===== src/rtl/alu_wide_sequencer.sv =====
// alu_wide_sequencer: splits one wide ALU request into 32-bit slices, LS word first, and reassembles the result
//   clk, rst_n                   clock, asynchronous active-low reset
//   req_valid/ready/opcode/a/b/cin  wide request handshake and operands
//   rsp_valid/ready/result/cout/err wide response handshake and result
//   alu_opcode/a/b/cin -> ALU, alu_result/cout <- ALU  one slice per RUN cycle
module alu_wide_sequencer #(
    parameter int WORDS = 4
) (
    input  logic                clk,
    input  logic                rst_n,
    input  logic                req_valid,
    output logic                req_ready,
    input  logic [2:0]          req_opcode,
    input  logic [32*WORDS-1:0] req_a,
    input  logic [32*WORDS-1:0] req_b,
    input  logic                req_cin,
    output logic                rsp_valid,
    input  logic                rsp_ready,
    output logic [32*WORDS-1:0] rsp_result,
    output logic                rsp_cout,
    output logic                rsp_err,
    output logic [2:0]          alu_opcode,
    output logic [31:0]         alu_a,
    output logic [31:0]         alu_b,
    output logic                alu_cin,
    input  logic [31:0]         alu_result,
    input  logic                alu_cout
);
    localparam int W  = 32 * WORDS;
    localparam int IW = $clog2(WORDS);

    typedef enum logic [1:0] {IDLE, RUN, DONE} state_t;

    state_t          state_q, state_d;
    logic [2:0]      op_q, op_d;
    logic [W-1:0]    a_q, a_d, b_q, b_d, res_q, res_d;
    logic [IW-1:0]   idx_q, idx_d;
    logic            carry_q, carry_d, err_q, err_d;
    logic            accept, is_add, bad_op, last, run;

    assign accept = req_valid && req_ready;
    assign is_add = op_q == 3'b111;
    // 100/101/110 are the only encodings with bit 2 set that are not ADD
    assign bad_op = req_opcode[2] && !(&req_opcode);
    assign last   = idx_q == IW'(WORDS - 1);
    assign run    = state_q == RUN;

    always_ff @(posedge clk or negedge rst_n) begin
        if (!rst_n) state_q <= IDLE;
        else        state_q <= state_d;
    end

    always_comb begin
        state_d = state_q;
        case (state_q)
            IDLE:    state_d = accept ? (bad_op ? DONE : RUN) : IDLE;
            RUN:     state_d = last ? DONE : RUN;
            DONE:    state_d = rsp_ready ? IDLE : DONE;
            default: state_d = IDLE;
        endcase
    end

    always_comb begin
        req_ready  = state_q == IDLE;
        rsp_valid  = state_q == DONE;
        rsp_result = rsp_valid ? res_q : '0;
        rsp_cout   = rsp_valid && is_add && carry_q;
        rsp_err    = rsp_valid && err_q;
        alu_opcode = run ? op_q : 3'b000;
        alu_a      = run ? a_q[32*idx_q +: 32] : 32'h0;
        alu_b      = run ? b_q[32*idx_q +: 32] : 32'h0;
        alu_cin    = run && is_add && carry_q;
    end

    always_comb begin
        op_d    = op_q;
        a_d     = a_q;
        b_d     = b_q;
        res_d   = res_q;
        idx_d   = idx_q;
        carry_d = carry_q;
        err_d   = err_q;
        if (accept) begin
            op_d    = req_opcode;
            a_d     = req_a;
            b_d     = req_b;
            res_d   = '0;
            idx_d   = '0;
            carry_d = (req_opcode == 3'b111) && req_cin;
            err_d   = bad_op;
        end else if (run) begin
            res_d[32*idx_q +: 32] = alu_result;
            carry_d = is_add ? alu_cout : carry_q;
            idx_d   = last ? '0 : idx_q + 1'b1;
        end else if (rsp_valid && rsp_ready) begin
            err_d = 1'b0;
        end
    end

    always_ff @(posedge clk or negedge rst_n) begin
        if (!rst_n) begin
            op_q    <= 3'b000;
            a_q     <= '0;
            b_q     <= '0;
            res_q   <= '0;
            idx_q   <= '0;
            carry_q <= 1'b0;
            err_q   <= 1'b0;
        end else begin
            op_q    <= op_d;
            a_q     <= a_d;
            b_q     <= b_d;
            res_q   <= res_d;
            idx_q   <= idx_d;
            carry_q <= carry_d;
            err_q   <= err_d;
        end
    end
endmodule


===== config.mk =====
export PLATFORM = asap7
export DESIGN_NAME = alu_wide_sequencer
export DESIGN_NICKNAME = d
export VERILOG_FILES = /design/src/rtl/alu_wide_sequencer.sv
export SDC_FILE = /design/constraint.sdc
export NUM_CORES = 1
export LEC_CHECK = 0
export BUFFER_PORTS_ARGS = -buffer_cell BUFx3_ASAP7_75t_R
export CAP_MARGIN = 20
export CORE_ASPECT_RATIO = 1.25
export CORE_UTILIZATION = 55
export CORNER = TC
export CTS_CLUSTER_DIAMETER = 25
export DETAILED_ROUTE_END_ITERATION = 7
export HOLD_SLACK_MARGIN = 6.0
export MAX_ROUTING_LAYER = M5
export PLACE_DENSITY = 0.82
export SYNTH_ARGS = -nofsm -noshare
export SYNTH_HDL_FRONTEND = slang
export SYNTH_SLANG_ARGS = --single-unit
export TNS_END_PERCENT = 100

===== constraint.sdc =====
# times in ps, capacitances in fF
create_clock -name clk -period 400 [get_ports clk]
set_input_delay 60 -clock clk [delete_from_list [all_inputs] [get_ports clk]]
set_output_delay 60 -clock clk [all_outputs]
set_load 2 [all_outputs]

==> metrics.txt, run 1 <==
# TYPE chip_impl_metric gauge
chip_impl_info{name="status",value="complete, no violations"} 1
chip_impl_info{name="tritoncts_clock_tree",value="built"} 1
chip_impl_metric{name="dpl.hpwl",unit="µm"} 5080
chip_impl_metric{name="initial_core_util",unit="%"} 55.5
chip_impl_metric{name="viasPerCell",unit=""} 7.18
chip_impl_info{name="rsz0062_at_grt",value="true"} 1
chip_impl_metric{name="worstPathRequired",unit="ps"} 340
chip_impl_metric{name="globalRoute.totalOverflow",unit=""} 0
chip_impl_metric{name="avgRoutedWirePerCell",unit="µm"} 2.41
chip_impl_metric{name="max_slew_margin",unit="%"} 11.9
chip_impl_metric{name="vias",unit=""} 24400
chip_impl_metric{name="diodes_inserted",unit=""} 0
chip_impl_metric{name="report.final.hold_viol_count",unit=""} 0
chip_impl_metric{name="die_width",unit="µm"} 22.4
chip_impl_metric{name="synth_top_area_share",unit="%"} 52.0
chip_impl_metric{name="cp_data_arrival_time",unit="ps"} 336
chip_impl_metric{name="drt-pass1-iter-count",unit=""} 4
chip_impl_metric{name="cellLeakagePower",unit="nW"} 297
chip_impl_info{name="synth.top_cells.by_area",value="DFFASRHQNx1 52%, OA211x2 10%, NOR2x1 8.1%"} 1
chip_impl_metric{name="share_comb_of_total_power",unit="%"} 50.7
chip_impl_metric{name="clockPowerShare",unit="%"} 12.6
chip_impl_metric{name="die_height",unit="µm"} 27.5
chip_impl_metric{name="drc",unit=""} 0
chip_impl_metric{name="antenna_left",unit=""} 0
chip_impl_metric{name="finalSetupViolations",unit=""} 0
chip_impl_metric{name="post_route_cells_drive_above_1_share",unit="%"} 47.0
chip_impl_metric{name="h-tree-depth",unit=""} 1
chip_impl_metric{name="gate_count_after_technology_mapping",unit=""} 1952
chip_impl_metric{name="wirelength",unit="µm"} 8190
chip_impl_metric{name="syn_area",unit="µm²"} 287
chip_impl_metric{name="yosys.cell_types.count",unit=""} 24
chip_impl_metric{name="sequential_fraction_of_the_synthesis_area",unit="%"} 52.0
chip_impl_metric{name="power.density_cell_area",unit="mW/mm²"} 16000
chip_impl_metric{name="synth-seq-cells",unit=""} 393
chip_impl_metric{name="async_flop_share",unit="%"} 100
chip_impl_metric{name="place_ws",unit="ps"} 57.5
chip_impl_metric{name="area_delta_synth_final",unit="%"} 36.6
chip_impl_info{name="ctsRootBufferMaster",value="BUFx8"} 1
chip_impl_metric{name="worst-path-max-fanout",unit=""} 14
chip_impl_metric{name="clkLatencyLatePin",unit="ps"} 91
chip_impl_metric{name="core_area",unit="µm²"} 517
chip_impl_metric{name="drt-initial-drc-count",unit=""} 770
chip_impl_metric{name="fin_crit",unit="ps"} 396
chip_impl_metric{name="fin_nets",unit=""} 3492
chip_impl_metric{name="finClkSkew",unit="ps"} 9.05
chip_impl_metric{name="grt_start_max_net_pins",unit=""} 180
chip_impl_info{name="synth_top_cells_by_count",value="393 x DFFASRHQNx1, 265 x NOR2x1, 263 x AO21x1"} 1
chip_impl_metric{name="grt_pass1_vias",unit=""} 22400
chip_impl_metric{name="maxSlewViolCount",unit=""} 0
chip_impl_metric{name="vdd_drop_max",unit="µV"} 7520
chip_impl_metric{name="cts_made_buffers",unit=""} 21
chip_impl_metric{name="post_dp_cell_area",unit="µm²"} 345
chip_impl_info{name="timing.setup.critical_path_class",value="flip-flop to output port"} 1
chip_impl_metric{name="global_route.usage.total",unit="%"} 19.6
chip_impl_metric{name="yosys_warnings",unit=""} 1
chip_impl_metric{name="path_clk_slew",unit="ps"} 17
chip_impl_metric{name="worst-slew-pin-transition",unit="ps"} 282
chip_impl_info{name="holdCritPathClass",value="primary input to flip-flop"} 1
chip_impl_info{name="synth_most_common_cell",value="DFFASRHQNx1"} 1
chip_impl_metric{name="period_share",unit="%"} 98.9
chip_impl_info{name="ys.flop_type",value="DFFASRHQNx1"} 1
chip_impl_metric{name="fin_ws",unit="ps"} 4.41
chip_impl_metric{name="die_area",unit="µm²"} 617
chip_impl_metric{name="seqPwrFrac",unit="%"} 36.7
chip_impl_metric{name="cts-root-to-sink-buffers",unit=""} 3
chip_impl_info{name="synthDominantAreaCellType",value="DFFASRHQNx1"} 1
chip_impl_metric{name="p_int",unit="W"} 0.00391
chip_impl_metric{name="stdcell_area",unit="µm²"} 392
chip_impl_metric{name="std_cell_rows",unit=""} 94
chip_impl_metric{name="drv.max_cap_violation_count",unit=""} 0
chip_impl_metric{name="port_buffers",unit=""} 496
chip_impl_metric{name="clock-sinks",unit=""} 393
chip_impl_metric{name="synth.avg_cell_area",unit="µm²"} 0.147
chip_impl_info{name="cp-end-kind",value="output port"} 1
chip_impl_metric{name="first_pass_grt_wire_length",unit="µm"} 12100
chip_impl_metric{name="boundaryPins",unit=""} 497
chip_impl_info{name="start_kind",value="flip-flop"} 1
chip_impl_metric{name="routabilityCongestion",unit=""} 0.655
chip_impl_metric{name="switching_share",unit="%"} 37.4
chip_impl_metric{name="net-switching-power",unit="W"} 0.00234
chip_impl_metric{name="fmax",unit="GHz"} 2.53
[routing by layer]
layer  global-route usage (%)  up-vias  wire length, µm  share of wire, %
M1                          -     8525                -                 -
M2                       35.3    13100             2550                31
M3                       30.8     2462             4040                49
M4                       4.26      310             1270                16
M5                       3.83        0              334               4.1
M6                          -        0                0                 0
M7                          -        -                0                 0
[power by group through the flow]
stage	combinational, W	clock (W)	sequential [W]
6_report	0.00317	0.000791	0.00229
5_1_grt	0.00328	0.000822	0.00231
4_1_cts	0.00293	0.000792	0.00227
3_5_place_dp	0.00282	0	0.00230
3_3_place_gp	0.00279	0	0.00229
2_1_floorplan	0.00233	0	0.00224
[cells by family after synthesis]
group | Yosys count | share of synthesized area, %
buffers and inverters | 299 | 6.54
AO/OA/AOI/OAI | 590 | 21.0
AND/OR/NAND/NOR | 669 | 20.5
flip-flops | 393 | 52.0
other | 1 | 0.0153
[cells in the final DEF (no fill, tap or decap), drive strengths merged]
master and count:
BUF 1020, DFFASRHQN 393, TIEHI 393, NOR2 265
AO21 263, NAND2 262, OA211 256, INV 141
AND2 130, OA21 67, OR4 5, OR2 2
AND3 2, OR3 2, OAI21 2, CKINVDC 2
AO32 1, AND5 1, AOI21 1
[state kept, by name (all words and copies together), names as in the netlist]
name,cells
op_q,3
idx_q,2
state_q,2
err_q,1
res_q,128
a_q,128
carry_q,1
b_q,128
[worst paths after layout]
kind / start / to / slack [ps] / cells past startpoint
min reg2reg: b_q[116] / b_q[116] / 69 / 2
max: idx_q[0] / alu_a[16] / 4 / 7
min in group asynchronous: rst_n / a_q[112] / 21 / 4
min: req_a[11] / a_q[11] / 13 / 3
max in group asynchronous: rst_n / res_q[62] / 247 / 5
max reg2reg: state_q[1] / a_q[121] / 30 / 6
[worst max-delay path: stages (launching register included)]
cell and delay [ps]:
DFFASRHQNx1 66, BUFx6f 29, BUFx6f 23, BUFx16f 22, NAND2x2 11, OA211x2 38, OA21x2 25, BUFx3 19
[through the flow]
step	util (%)	power, W	hold WS [ps]	cells	setup TNS [ps]
after floorplan	-	0.00457	38.8	2344	0
after global placement	66.9	0.00508	69.5	2905	0
after detailed placement	66.9	0.00512	69.4	2905	0
after CTS	74.7	0.00600	6.40	3372	-102
after global routing	75.8	0.00641	7.43	3396	-40.7
final	75.8	0.00625	12.7	3396	0
[layout make-up]
class                      instances  area [µm²]
fill                            2118         125
inverter                         134        5.93
sequential                       393         149
tie                              393        17.2
clock buffer                      28        7.17
clock inverter                     8        1.18
multi-input combinational       1259         120
timing repair buffer             992        85.6
tap                              188        5.48
timing repair inverter             1      0.0583
[what timing repair did]
item / in CTS / in global routing
resized for setup: 28 / 66
cloned: 0 / 13
hold buffers: 425 / 2
setup endpoints to repair: 184 / 64
hold endpoints to repair: 485 / 2
setup buffers: 6 / 9
pin swaps: 0 / 21
Power figures use the tool's default switching activity.
==> run 2: changes to the inputs <==
Settings changed: CORE_MARGIN set to 1.5, MAX_ROUTING_LAYER M5 to not set.
Clock period 400 ps to 510 ps, I/O delays scaled along.
==> run 2 against run 1 <==
Net effect: sequential share of layout area up 3.0 points; non-clock buffer count down 325; via count down 8.0%; global-route usage down 6.5 points; largest power group unchanged; combinational power down 29%; largest cell class unchanged; power down 25%.
==> metrics.txt, run 2 (synthesis gave the netlist of run 1 again) <==
# TYPE chip_impl_metric gauge
chip_impl_info{name="status",value="complete, no violations"} 1
chip_impl_metric{name="seqPwrFrac",unit="%"} 38.0
chip_impl_metric{name="fillers",unit=""} 2436
chip_impl_metric{name="place_ws",unit="ps"} 129
chip_impl_metric{name="clockPowerShare",unit="%"} 13.9
chip_impl_metric{name="period_share",unit="%"} 96.9
chip_impl_metric{name="avgRoutedWirePerCell",unit="µm"} 2.47
chip_impl_metric{name="maxSlewViolCount",unit=""} 0
chip_impl_metric{name="cts_made_buffers",unit=""} 21
chip_impl_metric{name="worst-slew-pin-transition",unit="ps"} 221
chip_impl_metric{name="m3WireLength",unit="µm"} 3580
chip_impl_metric{name="fin_nets",unit=""} 3166
chip_impl_metric{name="p_int",unit="W"} 0.00296
chip_impl_metric{name="drv.max_cap_violation_count",unit=""} 0
chip_impl_metric{name="diodes_inserted",unit=""} 0
chip_impl_metric{name="drt-initial-drc-count",unit=""} 746
chip_impl_metric{name="route.layer.m2.wl",unit="µm"} 2450
chip_impl_info{name="most_frequent_standard_cell_in_the_layout_excluding_fill_and_tap_cells",value="BUFx3"} 1
chip_impl_metric{name="drt-pass1-iter-count",unit=""} 4
chip_impl_info{name="cp-end-kind",value="output port"} 1
chip_impl_metric{name="report.final.hold_viol_count",unit=""} 0
chip_impl_metric{name="cts-root-to-sink-buffers",unit=""} 3
chip_impl_metric{name="die_height",unit="µm"} 28.5
chip_impl_metric{name="fin_ws",unit="ps"} 16.0
chip_impl_info{name="tritoncts_clock_tree",value="built"} 1
chip_impl_metric{name="finClkSkew",unit="ps"} 9.17
chip_impl_metric{name="fin_crit",unit="ps"} 494
chip_impl_metric{name="initial_core_util",unit="%"} 55.5
chip_impl_metric{name="fin_worst_hold_slack",unit="ps"} 13.8
chip_impl_metric{name="power.density_cell_area",unit="mW/mm²"} 12900
chip_impl_info{name="rsz0062_at_grt",value="false"} 1
chip_impl_metric{name="std_cell_rows",unit=""} 94
chip_impl_metric{name="wirelength",unit="µm"} 7600
chip_impl_info{name="timing.setup.critical_path_class",value="flip-flop to output port"} 1
chip_impl_metric{name="routabilityCongestion",unit=""} 0.591
chip_impl_metric{name="port_buffers",unit=""} 496
chip_impl_info{name="start_kind",value="flip-flop"} 1
chip_impl_metric{name="boundaryPins",unit=""} 497
chip_impl_info{name="crit_path_top_delay_cell",value="DFFASRHQNx1"} 1
chip_impl_metric{name="fmax",unit="GHz"} 2.02
chip_impl_metric{name="dpl.hpwl",unit="µm"} 5340
chip_impl_metric{name="global_route.usage.total",unit="%"} 13.1
chip_impl_metric{name="clkLatencyLatePin",unit="ps"} 92
chip_impl_metric{name="viasPerCell",unit=""} 7.30
chip_impl_info{name="mostFrequentLayoutCells",value="513 x BUFx3, 393 x DFFASRHQNx1, 393 x TIEHIx1"} 1
chip_impl_metric{name="switching_share",unit="%"} 37.0
chip_impl_metric{name="share_comb_of_total_power",unit="%"} 48.1
chip_impl_metric{name="vias",unit=""} 22400
chip_impl_metric{name="h-tree-depth",unit=""} 1
chip_impl_info{name="worstPathCellList",value="NAND2x1 > BUFx10 > NOR2x1 > BUFx3"} 1
chip_impl_info{name="largestRegisters",value="a_q: 128 flops, b_q: 128 flops, res_q: 128 flops"} 1
chip_impl_metric{name="core_area",unit="µm²"} 517
chip_impl_metric{name="multiInputGateArea",unit="µm²"} 119
chip_impl_metric{name="drc",unit=""} 0
chip_impl_metric{name="detailroute.wirelength.m4",unit="µm"} 1230
chip_impl_metric{name="net-switching-power",unit="W"} 0.00174
chip_impl_metric{name="cp_data_arrival_time",unit="ps"} 417
chip_impl_metric{name="max_slew_margin",unit="%"} 30.9
chip_impl_metric{name="grt_start_max_net_pins",unit=""} 98
chip_impl_metric{name="vdd_drop_max",unit="µV"} 5570
chip_impl_info{name="ctsRootBufferMaster",value="BUFx8"} 1
chip_impl_metric{name="antenna_left",unit=""} 0
chip_impl_metric{name="cellLeakagePower",unit="nW"} 266
chip_impl_metric{name="die_area",unit="µm²"} 668
chip_impl_info{name="holdCritPathClass",value="primary input to flip-flop"} 1
chip_impl_metric{name="worstPathRequired",unit="ps"} 434
chip_impl_metric{name="post_route_cells_drive_above_1_share",unit="%"} 40.3
chip_impl_metric{name="worst-path-max-fanout",unit=""} 43
chip_impl_metric{name="critical-path-max-stage-delay",unit="ps"} 95
chip_impl_metric{name="finalSetupViolations",unit=""} 0
chip_impl_metric{name="clock-sinks",unit=""} 393
chip_impl_metric{name="summed_negative_setup_slack_over_all_endpoints",unit="ps"} 0
chip_impl_metric{name="cts-resized-gates",unit=""} 0
chip_impl_metric{name="sequential_cell_area",unit="µm²"} 149
chip_impl_metric{name="globalRoute.totalOverflow",unit=""} 0
chip_impl_metric{name="grt_pass1_vias",unit=""} 20300
chip_impl_metric{name="area_delta_synth_final",unit="%"} 26.7
chip_impl_metric{name="die_width",unit="µm"} 23.4
chip_impl_metric{name="path_clk_slew",unit="ps"} 19
chip_impl_metric{name="first_pass_grt_wire_length",unit="µm"} 11500
## run 2: critical path: cells and delay by family (launching register included)
family                 cells  cell delay (ps)
buffers and inverters      2               85
DFF                        1               95
and+or+nand+nor            2              113
## run 2: cell type report
cell class	instances	area share (%)
clock inverter	6	0.213
tie	393	4.73
tap	188	1.51
multi-input combinational	1259	32.7
sequential	393	41.0
clock buffer	31	2.20
timing repair buffer	667	16.0
inverter	134	1.63
## run 2: path summary, 6_finish.rpt
check / slack (ps) / depth (start not counted) / end / start
min reg2reg: 69 / 2 / b_q[60] / b_q[60]
min in group asynchronous: 17 / 3 / a_q[102] / rst_n
max in group asynchronous: 310 / 4 / b_q[78] / rst_n
max: 16 / 4 / rsp_result[126] / state_q[0]
min: 14 / 2 / res_q[11] / alu_result[11]
max reg2reg: 119 / 4 / a_q[121] / state_q[0]
## run 2: routing by layer
layer  share of wire, %  global-route usage [%]
M2                   32                    30.9
M3                   47                    25.4
M4                   16                    5.17
M5                  4.4                    3.54
M6                    0                       0
M7                    0                       0
## run 2: stage by stage
step                instances  power [W]  area [µm²]  utilization [%]
floorplan                2344    0.00358         304                -
global placement         2901    0.00398         345             66.7
detailed placement       2901    0.00401         345             66.7
CTS                      3070    0.00468         363             70.3
global route             3071    0.00484         363             70.3
finish                   3071    0.00470         363             70.3
## run 2: timing repair
action	CTS	global route
setup buffers	0	0
hold buffers	132	1
hold endpoints to repair	223	2
## run 2: power groups by stage
stage | logic (W) | registers [W] | clock network [W]
after global placement | 0.00218 | 0.00179 | 0
final | 0.00226 | 0.00179 | 0.000652
after detailed placement | 0.00221 | 0.00180 | 0
after CTS | 0.00224 | 0.00178 | 0.000652
after global routing | 0.00236 | 0.00181 | 0.000677
after floorplan | 0.00183 | 0.00176 | 0
==> run 3: changes to the inputs <==
Settings changed: CORE_MARGIN 1.5 to 1.
==> run 3 against run 2 <==
Net effect: the flow now finishes with violations (setup timing); register-to-register slack lost 2 ps; setup slack worse by 23 ps; cell count barely moved; critical path type unchanged; sequential cell count unchanged; largest power group unchanged.
==> metrics.txt, run 3 (synthesis gave the netlist of run 1 again) <==
# TYPE chip_impl_metric gauge
chip_impl_metric{name="std_cell_rows",unit=""} 94
chip_impl_metric{name="global_route.usage.total",unit="%"} 13.8
chip_impl_metric{name="final_util",unit="%"} 70.3
chip_impl_metric{name="antenna_left",unit=""} 0
chip_impl_info{name="ctsRootBufferMaster",value="BUFx8"} 1
chip_impl_metric{name="post_route_cells_drive_above_1_share",unit="%"} 40.3
chip_impl_metric{name="globalRoute.totalOverflow",unit=""} 0
chip_impl_metric{name="design_power_total",unit="W"} 0.00470
chip_impl_metric{name="port_buffers",unit=""} 496
chip_impl_metric{name="diodes_inserted",unit=""} 0
chip_impl_metric{name="period_share",unit="%"} 101
chip_impl_metric{name="regToRegSetupSlack",unit="ps"} 117
chip_impl_metric{name="fin_nets",unit=""} 3163
chip_impl_metric{name="critical-path-max-stage-delay",unit="ps"} 94
chip_impl_metric{name="initial_core_util",unit="%"} 55.5
chip_impl_metric{name="sequential_cell_area",unit="µm²"} 149
chip_impl_metric{name="drt-pass1-iter-count",unit=""} 4
chip_impl_metric{name="critical_path.n_buffers_inverters",unit=""} 2
chip_impl_info{name="timing.critical_path.max_delay_family",value="compound AO/OA/AOI/OAI gates"} 1
chip_impl_metric{name="drt-initial-drc-count",unit=""} 797
chip_impl_info{name="largestRegisters",value="a_q: 128 flops, b_q: 128 flops, res_q: 128 flops"} 1
chip_impl_metric{name="clkLatencyLatePin",unit="ps"} 91
chip_impl_metric{name="boundaryPins",unit=""} 497
chip_impl_metric{name="grt_pass1_vias",unit=""} 20200
chip_impl_info{name="rsz0062_at_grt",value="false"} 1
chip_impl_metric{name="vdd_drop_max",unit="µV"} 5940
chip_impl_info{name="worst_setup_path_startpoint",value="idx_q[0]"} 1
chip_impl_metric{name="avgRoutedWirePerCell",unit="µm"} 2.36
chip_impl_metric{name="viasPerCell",unit=""} 7.29
chip_impl_info{name="most_frequent_standard_cell_in_the_layout_excluding_fill_and_tap_cells",value="BUFx3"} 1
chip_impl_metric{name="power.density_cell_area",unit="mW/mm²"} 12900
chip_impl_info{name="r2r_end",value="a_q[121]"} 1
chip_impl_metric{name="clock-sinks",unit=""} 393
chip_impl_metric{name="die_height",unit="µm"} 27.5
chip_impl_metric{name="routabilityCongestion",unit=""} 0.615
chip_impl_metric{name="fmax",unit="GHz"} 1.93
chip_impl_metric{name="cts-root-to-sink-buffers",unit=""} 3
chip_impl_metric{name="dpl.hpwl",unit="µm"} 5160
chip_impl_metric{name="finClkSkew",unit="ps"} 10.1
chip_impl_metric{name="maxSlewViolCount",unit=""} 0
chip_impl_info{name="hold_path.startpoint",value="req_a[46]"} 1
chip_impl_info{name="timing.setup.critical_path_class",value="flip-flop to output port"} 1
chip_impl_metric{name="fillers",unit=""} 2480
chip_impl_info{name="critical_path.reg2reg.startpoint",value="state_q[0]"} 1
chip_impl_metric{name="cellLeakagePower",unit="nW"} 266
chip_impl_metric{name="h-tree-depth",unit=""} 1
chip_impl_info{name="cp-end-kind",value="output port"} 1
chip_impl_info{name="start_kind",value="flip-flop"} 1
chip_impl_metric{name="finalSetupViolations",unit=""} 15
chip_impl_metric{name="worst-path-max-fanout",unit=""} 80
chip_impl_metric{name="worstPathRequired",unit="ps"} 434
chip_impl_metric{name="report.final.hold_viol_count",unit=""} 0
chip_impl_info{name="worstPathCellList",value="BUFx6f > OA211x2 > OA21x2 > BUFx3"} 1
chip_impl_metric{name="multiInputGateArea",unit="µm²"} 119
chip_impl_metric{name="cp_data_arrival_time",unit="ps"} 441
chip_impl_metric{name="worst-slew-pin-transition",unit="ps"} 281
chip_impl_info{name="failed_checks",value="setup timing"} 1
chip_impl_metric{name="cts_made_buffers",unit=""} 21
chip_impl_metric{name="area_delta_synth_final",unit="%"} 26.7
chip_impl_metric{name="drc",unit=""} 0
chip_impl_metric{name="whs_path_depth",unit=""} 3
chip_impl_metric{name="die_area",unit="µm²"} 617
chip_impl_metric{name="core_area",unit="µm²"} 517
chip_impl_info{name="holdCritPathClass",value="primary input to flip-flop"} 1
chip_impl_metric{name="timing.reg2reg.worst_path_depth",unit=""} 4
chip_impl_metric{name="path_clk_slew",unit="ps"} 25
chip_impl_info{name="tritoncts_clock_tree",value="built"} 1
chip_impl_metric{name="fin_ws",unit="ps"} -7.35
chip_impl_info{name="mostFrequentLayoutCells",value="509 x BUFx3, 393 x DFFASRHQNx1, 393 x TIEHIx1"} 1
chip_impl_info{name="crit_path_top_delay_cell",value="DFFASRHQNx1"} 1
chip_impl_metric{name="route.layer.m2.wl",unit="µm"} 2380
chip_impl_metric{name="detailroute.wirelength.m4",unit="µm"} 1180
chip_impl_metric{name="drv.max_cap_violation_count",unit=""} 0
chip_impl_metric{name="fin_crit",unit="ps"} 517
chip_impl_metric{name="max_slew_margin",unit="%"} 12.3
chip_impl_metric{name="first_pass_grt_wire_length",unit="µm"} 11100
chip_impl_metric{name="vias",unit=""} 22400
chip_impl_metric{name="grt_start_max_net_pins",unit=""} 99
chip_impl_info{name="min_delay_worst_endpoint",value="a_q[46]"} 1
chip_impl_metric{name="m3WireLength",unit="µm"} 3370
chip_impl_info{name="status",value="finished, violations left"} 1
chip_impl_metric{name="wirelength",unit="µm"} 7230
chip_impl_metric{name="die_width",unit="µm"} 22.4
## run 3: per-layer routing
| metal | part of all wire, % | up-vias | global-route usage [%] |
|---|---|---|---|
| M7 | 0 | - | 0 |
| M1 | - | 7868 | - |
| M3 | 47 | 2178 | 26.3 |
| M5 | 4.2 | 2 | 3.48 |
| M6 | 0 | 0 | 0 |
| M2 | 33 | 12000 | 33.4 |
| M4 | 16 | 282 | 5.04 |
## run 3: power by group
group | total [W] | internal (W) | leakage (nW) | switching, W
Clock | 0.000651 | 0.000341 | 13.1 | 0.000311
Combinational | 0.00225 | 0.00115 | 188 | 0.00110
Sequential | 0.00180 | 0.00148 | 65.1 | 0.000317
Total | 0.00470 | 0.00297 | 266 | 0.00173
## run 3: tightest hold or removal path: cells and delay by family
| family | cells | cell delay [ps] |
|---|---|---|
| buf+inv | 1 | 13 |
| simple gates | 1 | 18 |
| compound gates | 1 | 17 |
## run 3: worst max path at each step
stage,endpoint,slack [ps],depth (start not counted)
after floorplan,rsp_result[100],205,5
after global placement,alu_a[5],124,5
after detailed placement,alu_b[18],126,5
after CTS,alu_b[18],25,5
after global routing,alu_a[0],0.4,5
final,alu_b[19],-7,4
## run 3: through the flow
step                      setup TNS [ps]  setup WS (ps)  hold slack [ps]  instance area, µm²  std cells
after global placement                 0            124             69.7                 344       2897
final                              -80.0          -7.35             13.5                 363       3068
after floorplan                        0            205             55.3                 304       2344
after detailed placement               0            126             69.5                 344       2897
after global routing                   0          0.446             10.1                 363       3068
after CTS                              0           25.0             13.0                 363       3068
## run 3: what timing repair did
action / in CTS / in global routing
hold endpoints to repair: 200 / 0
setup buffers: 0 / 0
hold buffers: 134 / 0
gates resized for setup: 0 / 0
endpoints found under the setup margin: 0 / 2
## run 3: final cells by class
type / instances / share of cell area, %
Sequential cell: 393 / 41.0
Clock buffer: 33 / 2.28
Tap cell: 188 / 1.51
Clock inverter: 4 / 0.157
Tie cell: 393 / 4.73
Multi-Input combinational cell: 1259 / 32.8
Timing Repair Buffer: 664 / 15.9
Inverter: 134 / 1.63
